## config.mk

```make
export PLATFORM = ihp-sg13g2
export DESIGN_NAME = id_ex_skid_register
export DESIGN_NICKNAME = d
export VERILOG_FILES = /design/src/rtl/id_ex_skid_register_pkg.sv /design/src/rtl/id_ex_skid_register_pipe_skid_buffer.sv /design/src/rtl/id_ex_skid_register.sv
export SDC_FILE = /design/constraint.sdc
export NUM_CORES = 1
export LEC_CHECK = 0
export BUFFER_PORTS_ARGS = -buffer_cell sg13g2_buf_2
export CORE_MARGIN = 20
export CORE_UTILIZATION = 55
export CTS_CLUSTER_DIAMETER = 30
export DETAILED_ROUTE_END_ITERATION = 10
export PLACE_DENSITY = 0.91
export SYNTH_ARGS = -nofsm -noshare
export SYNTH_HDL_FRONTEND = slang
export SYNTH_SLANG_ARGS = --single-unit
```

## constraint.sdc

```tcl
create_clock -name clk -period 1.3 [get_ports clk]
set_input_delay 0.26 -clock clk [delete_from_list [all_inputs] [get_ports clk]]
set_output_delay 0.26 -clock clk [all_outputs]
set_load 0.01 [all_outputs]
```

## src/rtl/id_ex_skid_register_pkg.sv

```systemverilog
// id_ex_skid_register_pkg: shared pipeline widths, ID/EX bundle length and skid state encodings
package id_ex_skid_register_pkg;
  localparam int ADDRESS_LEN = 32;
  localparam int REGISTER_LEN = 32;
  localparam int EXECUTE_COMMAND_LEN = 4;
  localparam int SHIFT_OPERAND_LEN = 12;
  localparam int REGFILE_ADDRESS_LEN = 4;
  localparam int SIGNED_IMMEDIATE_LEN = 24;
  localparam int CONTROL_BITS = 5;
  function automatic int id_ex_bundle_len(input int a, input int r, input int e, input int s, input int f);
    return a + CONTROL_BITS + e + 2 * r + 1 + SIGNED_IMMEDIATE_LEN + s + f;
  endfunction
  localparam int ID_EX_BUNDLE_LEN = id_ex_bundle_len(ADDRESS_LEN, REGISTER_LEN, EXECUTE_COMMAND_LEN,
                                                     SHIFT_OPERAND_LEN, REGFILE_ADDRESS_LEN);
  typedef enum logic [1:0] {
    EMPTY = 2'd0,
    ONE   = 2'd1,
    TWO   = 2'd2
  } skid_state_t;
endpackage

```

## src/rtl/id_ex_skid_register_pipe_skid_buffer.sv

```systemverilog
// pipe_skid_buffer: two-entry valid/ready skid register with flush; ready depends on state only
module pipe_skid_buffer
  import id_ex_skid_register_pkg::*;
#(
  parameter int WIDTH = ID_EX_BUNDLE_LEN
) (
  input  logic             clk,
  input  logic             rst,
  input  logic             flush,
  input  logic             in_valid,
  output logic             in_ready,
  input  logic [WIDTH-1:0] in_data,
  output logic             out_valid,
  input  logic             out_ready,
  output logic [WIDTH-1:0] out_data
);
  skid_state_t state, state_next;
  logic [WIDTH-1:0] main_q, skid_q;
  logic accept, drain, load_main, load_skid;
  assign in_ready = state != TWO;
  assign out_valid = state != EMPTY;
  assign out_data = main_q;
  assign accept = in_valid & in_ready;
  assign drain = out_valid & out_ready;
  // next state and payload load enables; flush overrides every handshake
  always_comb begin
    state_next = state;
    load_main = 1'b0;
    load_skid = 1'b0;
    if (flush) state_next = EMPTY;
    else
      case (state)
        EMPTY: begin
          load_main = accept;
          state_next = accept ? ONE : EMPTY;
        end
        ONE: begin
          load_main = accept & drain;
          load_skid = accept & ~drain;
          state_next = accept ? (drain ? ONE : TWO) : (drain ? EMPTY : ONE);
        end
        TWO: begin
          load_main = drain;
          state_next = drain ? ONE : TWO;
        end
        default: state_next = EMPTY;
      endcase
  end
  // state register
  always_ff @(posedge clk or negedge rst)
    if (!rst) state <= EMPTY;
    else state <= state_next;
  // payload registers; main refills from skid when draining out of TWO so order is kept
  always_ff @(posedge clk or negedge rst)
    if (!rst) begin
      main_q <= '0;
      skid_q <= '0;
    end else begin
      if (load_main) main_q <= (state == TWO) ? skid_q : in_data;
      if (load_skid) skid_q <= in_data;
    end
endmodule

```

## src/rtl/id_ex_skid_register.sv

```systemverilog
// id_ex_skid_register: decode-to-execute pipeline register with skid buffer, flush and bubble masking
module id_ex_skid_register
  import id_ex_skid_register_pkg::*;
#(
  parameter int ADDRESS_LEN = id_ex_skid_register_pkg::ADDRESS_LEN,
  parameter int REGISTER_LEN = id_ex_skid_register_pkg::REGISTER_LEN,
  parameter int EXECUTE_COMMAND_LEN = id_ex_skid_register_pkg::EXECUTE_COMMAND_LEN,
  parameter int SHIFT_OPERAND_LEN = id_ex_skid_register_pkg::SHIFT_OPERAND_LEN,
  parameter int REGFILE_ADDRESS_LEN = id_ex_skid_register_pkg::REGFILE_ADDRESS_LEN
) (
  input  logic                           clk,
  input  logic                           rst,
  input  logic                           flush,
  input  logic                           in_valid,
  output logic                           in_ready,
  input  logic [ADDRESS_LEN-1:0]         pc_in,
  input  logic                           mem_read_in,
  input  logic                           mem_write_in,
  input  logic                           wb_enable_in,
  input  logic                           branch_taken_in,
  input  logic                           status_write_enable_in,
  input  logic [EXECUTE_COMMAND_LEN-1:0] execute_command_in,
  input  logic [REGISTER_LEN-1:0]        val_rn_in,
  input  logic [REGISTER_LEN-1:0]        val_rm_in,
  input  logic                           immediate_in,
  input  logic [23:0]                    signed_immediate_in,
  input  logic [SHIFT_OPERAND_LEN-1:0]   shift_operand_in,
  input  logic [REGFILE_ADDRESS_LEN-1:0] dest_reg_in,
  output logic                           out_valid,
  input  logic                           out_ready,
  output logic [ADDRESS_LEN-1:0]         pc_out,
  output logic                           mem_read_out,
  output logic                           mem_write_out,
  output logic                           wb_enable_out,
  output logic                           branch_taken_out,
  output logic                           status_write_enable_out,
  output logic [EXECUTE_COMMAND_LEN-1:0] execute_command_out,
  output logic [REGISTER_LEN-1:0]        val_rn_out,
  output logic [REGISTER_LEN-1:0]        val_rm_out,
  output logic                           immediate_out,
  output logic [23:0]                    signed_immediate_out,
  output logic [SHIFT_OPERAND_LEN-1:0]   shift_operand_out,
  output logic [REGFILE_ADDRESS_LEN-1:0] dest_reg_out
);
  localparam int BUNDLE_LEN = id_ex_bundle_len(ADDRESS_LEN, REGISTER_LEN, EXECUTE_COMMAND_LEN,
                                               SHIFT_OPERAND_LEN, REGFILE_ADDRESS_LEN);
  logic [BUNDLE_LEN-1:0] in_bundle, out_bundle;
  logic [CONTROL_BITS-1:0] ctrl_q;
  logic [EXECUTE_COMMAND_LEN-1:0] cmd_q;
  assign in_bundle = {pc_in, mem_read_in, mem_write_in, wb_enable_in, branch_taken_in,
                      status_write_enable_in, execute_command_in, val_rn_in, val_rm_in,
                      immediate_in, signed_immediate_in, shift_operand_in, dest_reg_in};
  pipe_skid_buffer #(.WIDTH(BUNDLE_LEN)) u_skid (
    .clk(clk),
    .rst(rst),
    .flush(flush),
    .in_valid(in_valid),
    .in_ready(in_ready),
    .in_data(in_bundle),
    .out_valid(out_valid),
    .out_ready(out_ready),
    .out_data(out_bundle)
  );
  assign {pc_out, ctrl_q, cmd_q, val_rn_out, val_rm_out, immediate_out, signed_immediate_out,
          shift_operand_out, dest_reg_out} = out_bundle;
  // bubbles carry no side effects into execute: control and ALU command forced low
  assign {mem_read_out, mem_write_out, wb_enable_out, branch_taken_out, status_write_enable_out} =
      out_valid ? ctrl_q : '0;
  assign execute_command_out = out_valid ? cmd_q : '0;
endmodule

```

==> results_dict.tcl, run 1 <==
set metrics [dict create \
    tightest_slew_ps 253.0 \
    slew-limit-headroom_pct 89.91 \
    final_cell_mix "mux2_1 (438), buf_2 (336), dfrbpq_1 (292), buf_16 (115), buf_1 (74)" \
    syn-num-nets 1094 \
    crit_family "buffers and inverters" \
    wl_metal4_um 1309 \
    violations "max-fanout violations, negative setup slack" \
    critical_path_required_ps 1560 \
    via_per_inst 6.299 \
    hold_start "flush" \
    drv_fanout 1 \
    cts_tree "done" \
    placed_cell_area_um2 27130 \
    status "finished, violations left" \
    p_leak_nw 1090 \
    crit_chain "nor2b_2, buf_2, a22oi_1, nor2_2, buf_8, buf_16, buf_16, mux2_1" \
    cp_max_fo 8 \
    die_h_um 250.7 \
    drtAntennaViolNets 0 \
    die_area_um2 62830 \
    core_area_um2 43710 \
    rows 55 \
    io_buffers 298 \
    grt_pass1_vias 9187 \
    fmax_ghz 0.7563 \
    grt_pass1_wl_um 74840 \
    wl_um 53200 \
    io_pins 299 \
    hpwl_um 35870 \
    critPathArrivalTime_ps 1590 \
    syn2layout_area_growth_pct 34.90 \
    holdPathStages 2 \
    overflow 0 \
    reg2reg_to "u_skid.out_data[69]" \
    gp_congestion 0.5558 \
    htree_levels 4 \
    finalCritPeriodShare_pct 101.7 \
    rsz0062_at_grt "yes" \
    setup_viol 14 \
    antenna_found_initial 0 \
    cts.sinks 294 \
    worstSetupStartpointType "flip-flop" \
    wl_per_cell_um 38.55 \
    cts_buffer_depth 3 \
    n_tap_cell 0 \
    synth_area_leaders "dfrbpq_1 (59%), mux2_1 (33%), buf_1 (4.1%)" \
    drc 0 \
    hold_path_class "input port to flip-flop" \
    hold-worst-slack_ps 33.41 \
    r2r_slack_ps -20 \
    ys_warn_count 1 \
    clk_pin_slew_worst_paths_ps 20 \
    max_stage_delay_ps 200 \
    yosys.area.top_type "dfrbpq_1" \
    insertion_delay_ps 400 \
    critPathSlowestCell "dfrbpq_2" \
    p_total_mw 35.49 \
    utilization_pct 75.33 \
    rr_worst_depth 8 \
    diodes 0 \
    grt_start_max_net_pins 17 \
    drv_slew 0 \
    cp_num_buf_inv 4 \
    finClkSkew_ps 10.28 \
    final_layout_size_suffix_gt1_share_pct 39.28 \
    yosysSeqAreaShare_pct 59.01 \
    cp-end-kind "flip-flop" \
    hold_violations 0 \
    synth_seq_cells 294 \
    yosys.cell_types.count 17 \
    fin_crit_ps 1322 \
    fin_ws_ps -22.29 \
    layout_commonest_cell "mux2_1" \
    initial_utilization_pct 55.84 \
    p_per_area_nw_per_um2 1078 \
    cts-root-buf "buf_8" \
    ir_drop_mv 11.27 \
    vias 8692 \
    syn_inst 943 \
    cap_violations 0 \
    synth_top_cell_area_share_pct 59.01 \
    final_area_um2 32920 \
    dr.pass1.iters 4 \
    syn_area_per_cell_um2 25.88 \
    drt-metal2-wl_um 31130 \
    detail_route.iter0.violations 446 \
    worstSetupPathType "flip-flop to flip-flop" \
    timing.rr.start "u_skid.state[1]" \
    fill_cells 1408 \
    crit_top_cell "buf_16" \
    cts_buffers 92 \
    fin_nets 1472 \
    wl_metal3_um 20760 \
    hold_end "u_skid.state[0]" \
    track_usage_pct 10.60 \
    die_w_um 250.7 \
    synth_area_um2 24410 \
]
## how the worst max path moves through the flow
stage | from | end | cells after the start
4_1_cts | u_skid.state[1] | in_ready | 5
3_5_place_dp | in_valid | u_skid.out_data[10] | 8
6_report | u_skid.state[1] | u_skid.out_data[69] | 8
2_1_floorplan | in_valid | u_skid.out_data[40] | 6
3_3_place_gp | in_valid | u_skid.out_data[43] | 8
5_1_grt | u_skid.state[1] | u_skid.out_data[74] | 8
## logic make-up (layout without fill, tap and decap cells)
group / after synthesis / after routing / synth area share (%)
AOI/OAI and AO/OA: 2 / 2 / 0.08890
xor gates and xnor gates: 1 / 1 / 0.05948
and+or+nand+nor: 19 / 19 / 0.6914
muxes: 438 / 438 / 32.56
DFF: 294 / 294 / 59.01
buffers and inverters: 189 / 626 / 7.583
## per-layer routing
layer,vias to the layer above,part of all wire [%],GRT usage (%)
Metal5,-,0,0
Metal4,0,2.5,0.1399
Metal3,180,39,14.94
Metal2,4257,59,28.84
Metal1,4255,-,-
## area by class of cell
class,instances,area [um2],area share [%]
Sequential cell,294,14410,43.76
Clock inverter,39,283.0,0.8597
Clock buffer,114,4823,14.65
Inverter,3,21.77,0.06613
Timing Repair Buffer,470,5216,15.84
Multi-Input combinational cell,460,8174,24.83
## sequential cells by signal, indices dropped and copies added, names as in the netlist
register,cells
u_skid.skid_q,146
u_skid.state,2
u_skid.out_data,146
## power by group
| part | internal [mW] | total [mW] | switching [mW] |
|---|---|---|---|
| logic | 2.07 | 3.38 | 1.31 |
| registers | 15.1 | 15.9 | 0.865 |
| clock network | 11.9 | 16.2 | 4.25 |
| total | 29.1 | 35.5 | 6.42 |
## metrics by stage
stage          worst slack (ps)  setup TNS [ps]  std cells
2_1_floorplan             280.0               0        943
3_3_place_gp              28.83               0       1208
3_5_place_dp             -160.6           -1651       1210
4_1_cts                  -20.16          -20.16       1367
5_1_grt                  -88.96           -3545       1380
6_report                 -22.29          -151.2       1380
## cells in the mapped netlist
cell type  count
inv_2          1
xnor2_1        1
inv_1          2
buf_4         30
nor2_2         1
mux2_1       438
nor2_1         3
dfrbpq_1     294
buf_1        138
nor2b_2        1
buf_2          2
nor2b_1       10
a22oi_1        2
buf_8         16
nand2_1        2
nand3_1        1
nand2b_1       1
## what timing repair did
| item | CTS | global route |
|---|---|---|
| endpoints found under the setup margin | 24 | 128 |
| hold endpoints to repair | 0 | 0 |
| setup buffers | 4 | 13 |
| hold buffers | 0 | 0 |
| gates resized for setup | 20 | 36 |
| pin swaps | 2 | 1 |
Power figures use the tool's default switching activity.
==> run 2, diff against run 1 <==
- BUFFER_PORTS_ARGS: -buffer_cell sg13g2_buf_2 -> -buffer_cell sg13g2_buf_4
==> run 2 against run 1 <==
Largest power group is now registers. Global-route usage increased by 0.31 points. Highest routed layer unchanged. The run ends with max-fanout violations unresolved. Die area unchanged. Sequential share of layout area decreased by 1.4 points. Clock skew increased by 1.0 ps. Utilization increased by 2.4 points. Count of clock-buffer cells in the layout unchanged. Worst hold slack improved by 32 ps. Register-to-register slack improved by 60 ps.
==> results_dict.tcl, run 2 (same netlist as run 1, synthesis figures left out) <==
set metrics [dict create \
    initial_utilization_pct 55.84 \
    final_cell_mix "mux2_1 (438), buf_4 (318), dfrbpq_1 (292), buf_16 (99), buf_1 (76)" \
    drc 0 \
    tightest_slew_ps 241.5 \
    drv_slew 0 \
    hold_violations 0 \
    p_total_mw 35.71 \
    wl_per_cell_um 38.43 \
    fin_nets 1460 \
    fin_crit_ps 1283 \
    hpwl_um 37410 \
    drv_fanout 1 \
    fmax_ghz 0.7797 \
    cts_tree "done" \
    gp_congestion 0.5535 \
    cap_violations 0 \
    setup_viol 0 \
    grt_pass1_vias 9317 \
    violations "max-fanout violations" \
    dr.pass1.iters 4 \
    vias 8546 \
    cp-end-kind "output port" \
    drtAntennaViolNets 0 \
    io_buffers 298 \
    grt_start_max_net_pins 17 \
    n_tap_cell 0 \
    via_per_inst 6.243 \
    worstSetupPathType "flip-flop to output port" \
    grt_pass1_wl_um 76990 \
    htree_levels 4 \
    wl_metal3_um 20820 \
    track_usage_pct 10.90 \
    cts_buffer_depth 3 \
    slew-limit-headroom_pct 90.37 \
    finalCritPeriodShare_pct 98.66 \
    overflow 0 \
    detail_route.iter0.violations 583 \
    worstSetupStartpointType "flip-flop" \
    final_layout_size_suffix_gt1_share_pct 38.79 \
    final_area_um2 33990 \
    status "finished, violations left" \
    cts.sinks 294 \
    die_area_um2 62830 \
    hold_path_class "input port to flip-flop" \
    cts_buffers 84 \
    diodes 0 \
    die_h_um 250.7 \
    syn2layout_area_growth_pct 39.28 \
    p_per_area_nw_per_um2 1051 \
    wl_metal4_um 1588 \
    rsz0062_at_grt "yes" \
    layout_commonest_cell "mux2_1" \
    wl_um 52610 \
    critPathArrivalTime_ps 1020 \
    highest_layer "Metal4" \
    critical_path_required_ps 1040 \
    core_area_um2 43710 \
    insertion_delay_ps 390 \
    io_pins 299 \
    utilization_pct 77.77 \
    cts-root-buf "buf_8" \
    ir_drop_mv 12.33 \
    rows 55 \
    finClkSkew_ps 11.31 \
    cp_max_fo 7 \
    p_leak_nw 1051 \
    clk_pin_slew_worst_paths_ps 20 \
    antenna_found_initial 0 \
    die_w_um 250.7 \
    drt-metal2-wl_um 30200 \
    placed_cell_area_um2 28820 \
]
## run 2: changes by cell type in the layout (fill, tap and decap cells not counted), sizes merged
cell	before	now
dlygate4sd3	0	1
buf	584	579
inv	42	35
## run 2: timing repair
| action | 4_1_cts | 5_1_grt |
|---|---|---|
| hold buffers | 0 | 1 |
| setup buffers | 5 | 0 |
| setup endpoints to repair | 24 | 32 |
| gates resized for setup | 8 | 9 |
| pin swaps | 0 | 0 |
| hold endpoints to repair | 0 | 1 |
## run 2: area by class of cell
cell class	instances	area, um2
sequential	294	14410
fill	1343	9716
inverter	3	21.77
timing repair buffer	466	6358
clock buffer	114	4823
multi-input combinational	460	8156
clock inverter	32	228.6
## run 2: path summary, 6_finish.rpt
path,to,cells after the start,slack (ps),startpoint
min,u_skid.skid_q[68],2,60,val_rm_in[27]
max,in_ready,5,20,u_skid.state[1]
min reg2reg,u_skid.skid_q[117],1,310,u_skid.skid_q[117]
min in group asynchronous,u_skid.out_data[136],2,190,rst
max reg2reg,u_skid.out_data[72],8,40,u_skid.state[1]
max in group asynchronous,u_skid.skid_q[30],5,560,rst
## run 2: through the flow
| step | TNS (ps) | hold slack (ps) | worst slack [ps] | cells |
|---|---|---|---|---|
| CTS | -24.52 | 1.217 | -24.52 | 1368 |
| detailed placement | -505.3 | 309.4 | -70.91 | 1217 |
| finish | 0 | 64.99 | 17.38 | 1369 |
| global placement | 0 | 307.8 | 30.36 | 1214 |
| floorplan | 0 | 296.8 | 280.0 | 943 |
| global route | -75.21 | 23.75 | -50.41 | 1369 |
## run 2: worst max-delay path: stages, from the launching register on
cell	delay [ps]
dfrbpq_2	200
nor2b_2	150
inv_4	50
buf_8	90
buf_8	80
buf_4	70
## run 2: routing by layer
layer   global-route usage (%)  up-vias
Metal1                       -     4248
Metal3                   15.22      181
Metal5                       0        -
Metal4                  0.4126        0
Metal2                   29.61     4117
## run 2: report_power, final
part           switching (mW)  total (mW)  internal, mW
registers               0.900        16.0          15.1
clock network            4.12        16.0          11.9
logic                    1.28        3.73          2.45
total                    6.30        35.7          29.4
==> run 3, diff against run 2 <==
- CORE_ASPECT_RATIO: unset -> 0.75
- CORE_UTILIZATION: 55 -> 59
- PLACE_DENSITY: 0.91 -> 0.95
- clock period: 1.3 -> 1.6 ns (I/O delays scaled with it)
==> run 3 against run 2 <==
Clock power decreased by 29%. Clock skew increased by 2.9 ps. Count of clock-buffer cells in the layout shrank 17. Sequential share of layout area grew 1.8 points. Largest cell class unchanged. Final area is 4.0% lower. Wire length up 6.1%. Critical endpoint is now u_skid.out_data[134]. The flow still finishes with violations (max-fanout violations).
==> results_dict.tcl, run 3 (same netlist as run 1, synthesis figures left out) <==
set metrics [dict create \
    status "finished, violations left" \
    violations "max-fanout violations" \
    core_area_um2 39840 \
    worstSetupStartpointType "flip-flop" \
    hold_violations 0 \
    ir_drop_mv 6.871 \
    drtAntennaViolNets 0 \
    crit_start "u_skid.state[1]" \
    hpwl_um 37970 \
    fmax_ghz 0.6539 \
    critPathSlowestCell "dfrbpq_1" \
    cp_num_buf_inv 5 \
    final_layout_size_suffix_gt1_share_pct 35.23 \
    grt_start_max_net_pins 17 \
    fill_cells 1055 \
    p_leak_nw 870.0 \
    crit_chain "nor2b_2, buf_1, buf_1, a22oi_1, nor2_2, buf_8, buf_1, buf_4, mux2_1" \
    grt_pass1_vias 9572 \
    grt_pass1_wl_um 81950 \
    crit_family "buffers and inverters" \
    dr.pass1.iters 4 \
    die_area_um2 59400 \
    finClkSkew_ps 14.17 \
    cap_violations 0 \
    htree_levels 4 \
    fin_nets 1441 \
    drt-metal2-wl_um 31620 \
    overflow 0 \
    final_cell_mix "mux2_1 (438), buf_4 (307), dfrbpq_1 (294), buf_1 (102), buf_16 (83)" \
    placed_cell_area_um2 28300 \
    p_int_mw 22.40 \
    drc 0 \
    setup_viol 0 \
    antenna_found_initial 0 \
    drv_slew 0 \
    cts_buffers 78 \
    layout.cells.non_filler 1334 \
    final_area_um2 32630 \
    switching_share_pct 18.33 \
    slew-limit-headroom_pct 89.52 \
    crit_top_cell "buf_1" \
    cts_tree "done" \
    tightest_slew_ps 262.9 \
    power_frac_seq_pct 47.4 \
    vias 8800 \
    cts-root-buf "buf_8" \
    syn2layout_area_growth_pct 33.71 \
    n_tap_cell 0 \
    clk_pin_slew_worst_paths_ps 20 \
    timing.rr.start "u_skid.state[1]" \
    dp.cells 1207 \
    hold_start "flush" \
    wl_per_cell_um 41.83 \
    die_w_um 274.9 \
    max_stage_delay_ps 240 \
    drv_fanout 1 \
    switchingPower_mw 5.026 \
    cts.sinks 294 \
    critical_path_required_ps 1870 \
    ff_latch_area_um2 14400 \
    fin_crit_ps 1529 \
    die_h_um 216.1 \
    layout_commonest_cell "mux2_1" \
    utilization_pct 81.90 \
    wl_metal3_um 22790 \
    p_per_area_nw_per_um2 840.4 \
    detail_route.iter0.violations 501 \
    combPwrFrac_pct 11.0 \
    gp_congestion 0.5986 \
    wl_um 55800 \
    track_usage_pct 12.07 \
    hold-worst-slack_ps 102.2 \
    io_pins 299 \
    p_clk_share_pct 41.6 \
    rows 45 \
    io_buffers 298 \
    diodes 0 \
    critPathArrivalTime_ps 1800 \
    via_per_inst 6.597 \
    multi_input_area_um2 8156 \
    wl_metal4_um 1389 \
    finalCritPeriodShare_pct 95.58 \
    insertion_delay_ps 400 \
    hold_path_class "input port to flip-flop" \
    worstSetupPathType "flip-flop to flip-flop" \
    initial_utilization_pct 61.25 \
    cp-end-kind "flip-flop" \
    cp_max_fo 8 \
    cts_buffer_depth 3 \
]
run 3: cell types whose count changed in the layout (fill, tap and decap cells not counted), sizes merged:
cell | previous run | this run
buf | 579 | 550
inv | 35 | 30
dlygate4sd3 | 1 | 0
run 3: metrics by stage:
stage               setup WS (ps)  total power, mW  TNS [ps]
floorplan                   520.0            14.41         0
global placement            187.6            15.72         0
detailed placement          156.0            15.89         0
CTS                         20.10            27.41         0
global route               -4.827            28.06    -4.827
finish                      70.75            27.42         0
run 3: power groups by stage:
| stage | clock [mW] | combinational (mW) | sequential [mW] |
|---|---|---|---|
| floorplan | 0 | 1.76 | 12.6 |
| global placement | 0 | 2.81 | 12.9 |
| detailed placement | 0 | 2.92 | 13.0 |
| CTS | 11.4 | 3.02 | 13.0 |
| global route | 11.7 | 3.19 | 13.1 |
| finish | 11.4 | 3.01 | 13.0 |
run 3: per-layer routing:
layer   GRT usage (%)  part of all wire (%)
Metal2          31.81                    57
Metal3          17.70                    41
Metal4         0.2729                   2.5
Metal5              0                     0
run 3: final timing paths:
kind	end	slack, ps	cells after the start
max in group asynchronous	u_skid.skid_q[82]	850	4
worst max-delay path	u_skid.out_data[134]	70	9
min in group asynchronous	u_skid.skid_q[2]	270	2
worst min register to register	u_skid.skid_q[43]	310	1
worst max register to register	u_skid.out_data[134]	70	9
worst min-delay path	u_skid.state[0]	100	2
run 3: layout make-up:
class,count,area share [%]
flip-flops and latches,294,44.14
multi-input cells,460,24.99
repair buffers,453,17.64
clock buffers,97,12.55
clock inverters,27,0.6172
inverters,3,0.06672
run 3: repair_timing:
action | 4_1_cts | 5_1_grt
endpoints found under the setup margin | 3 | 1
hold buffers | 0 | 0
setup buffers | 0 | 3
gates resized for setup | 2 | 1
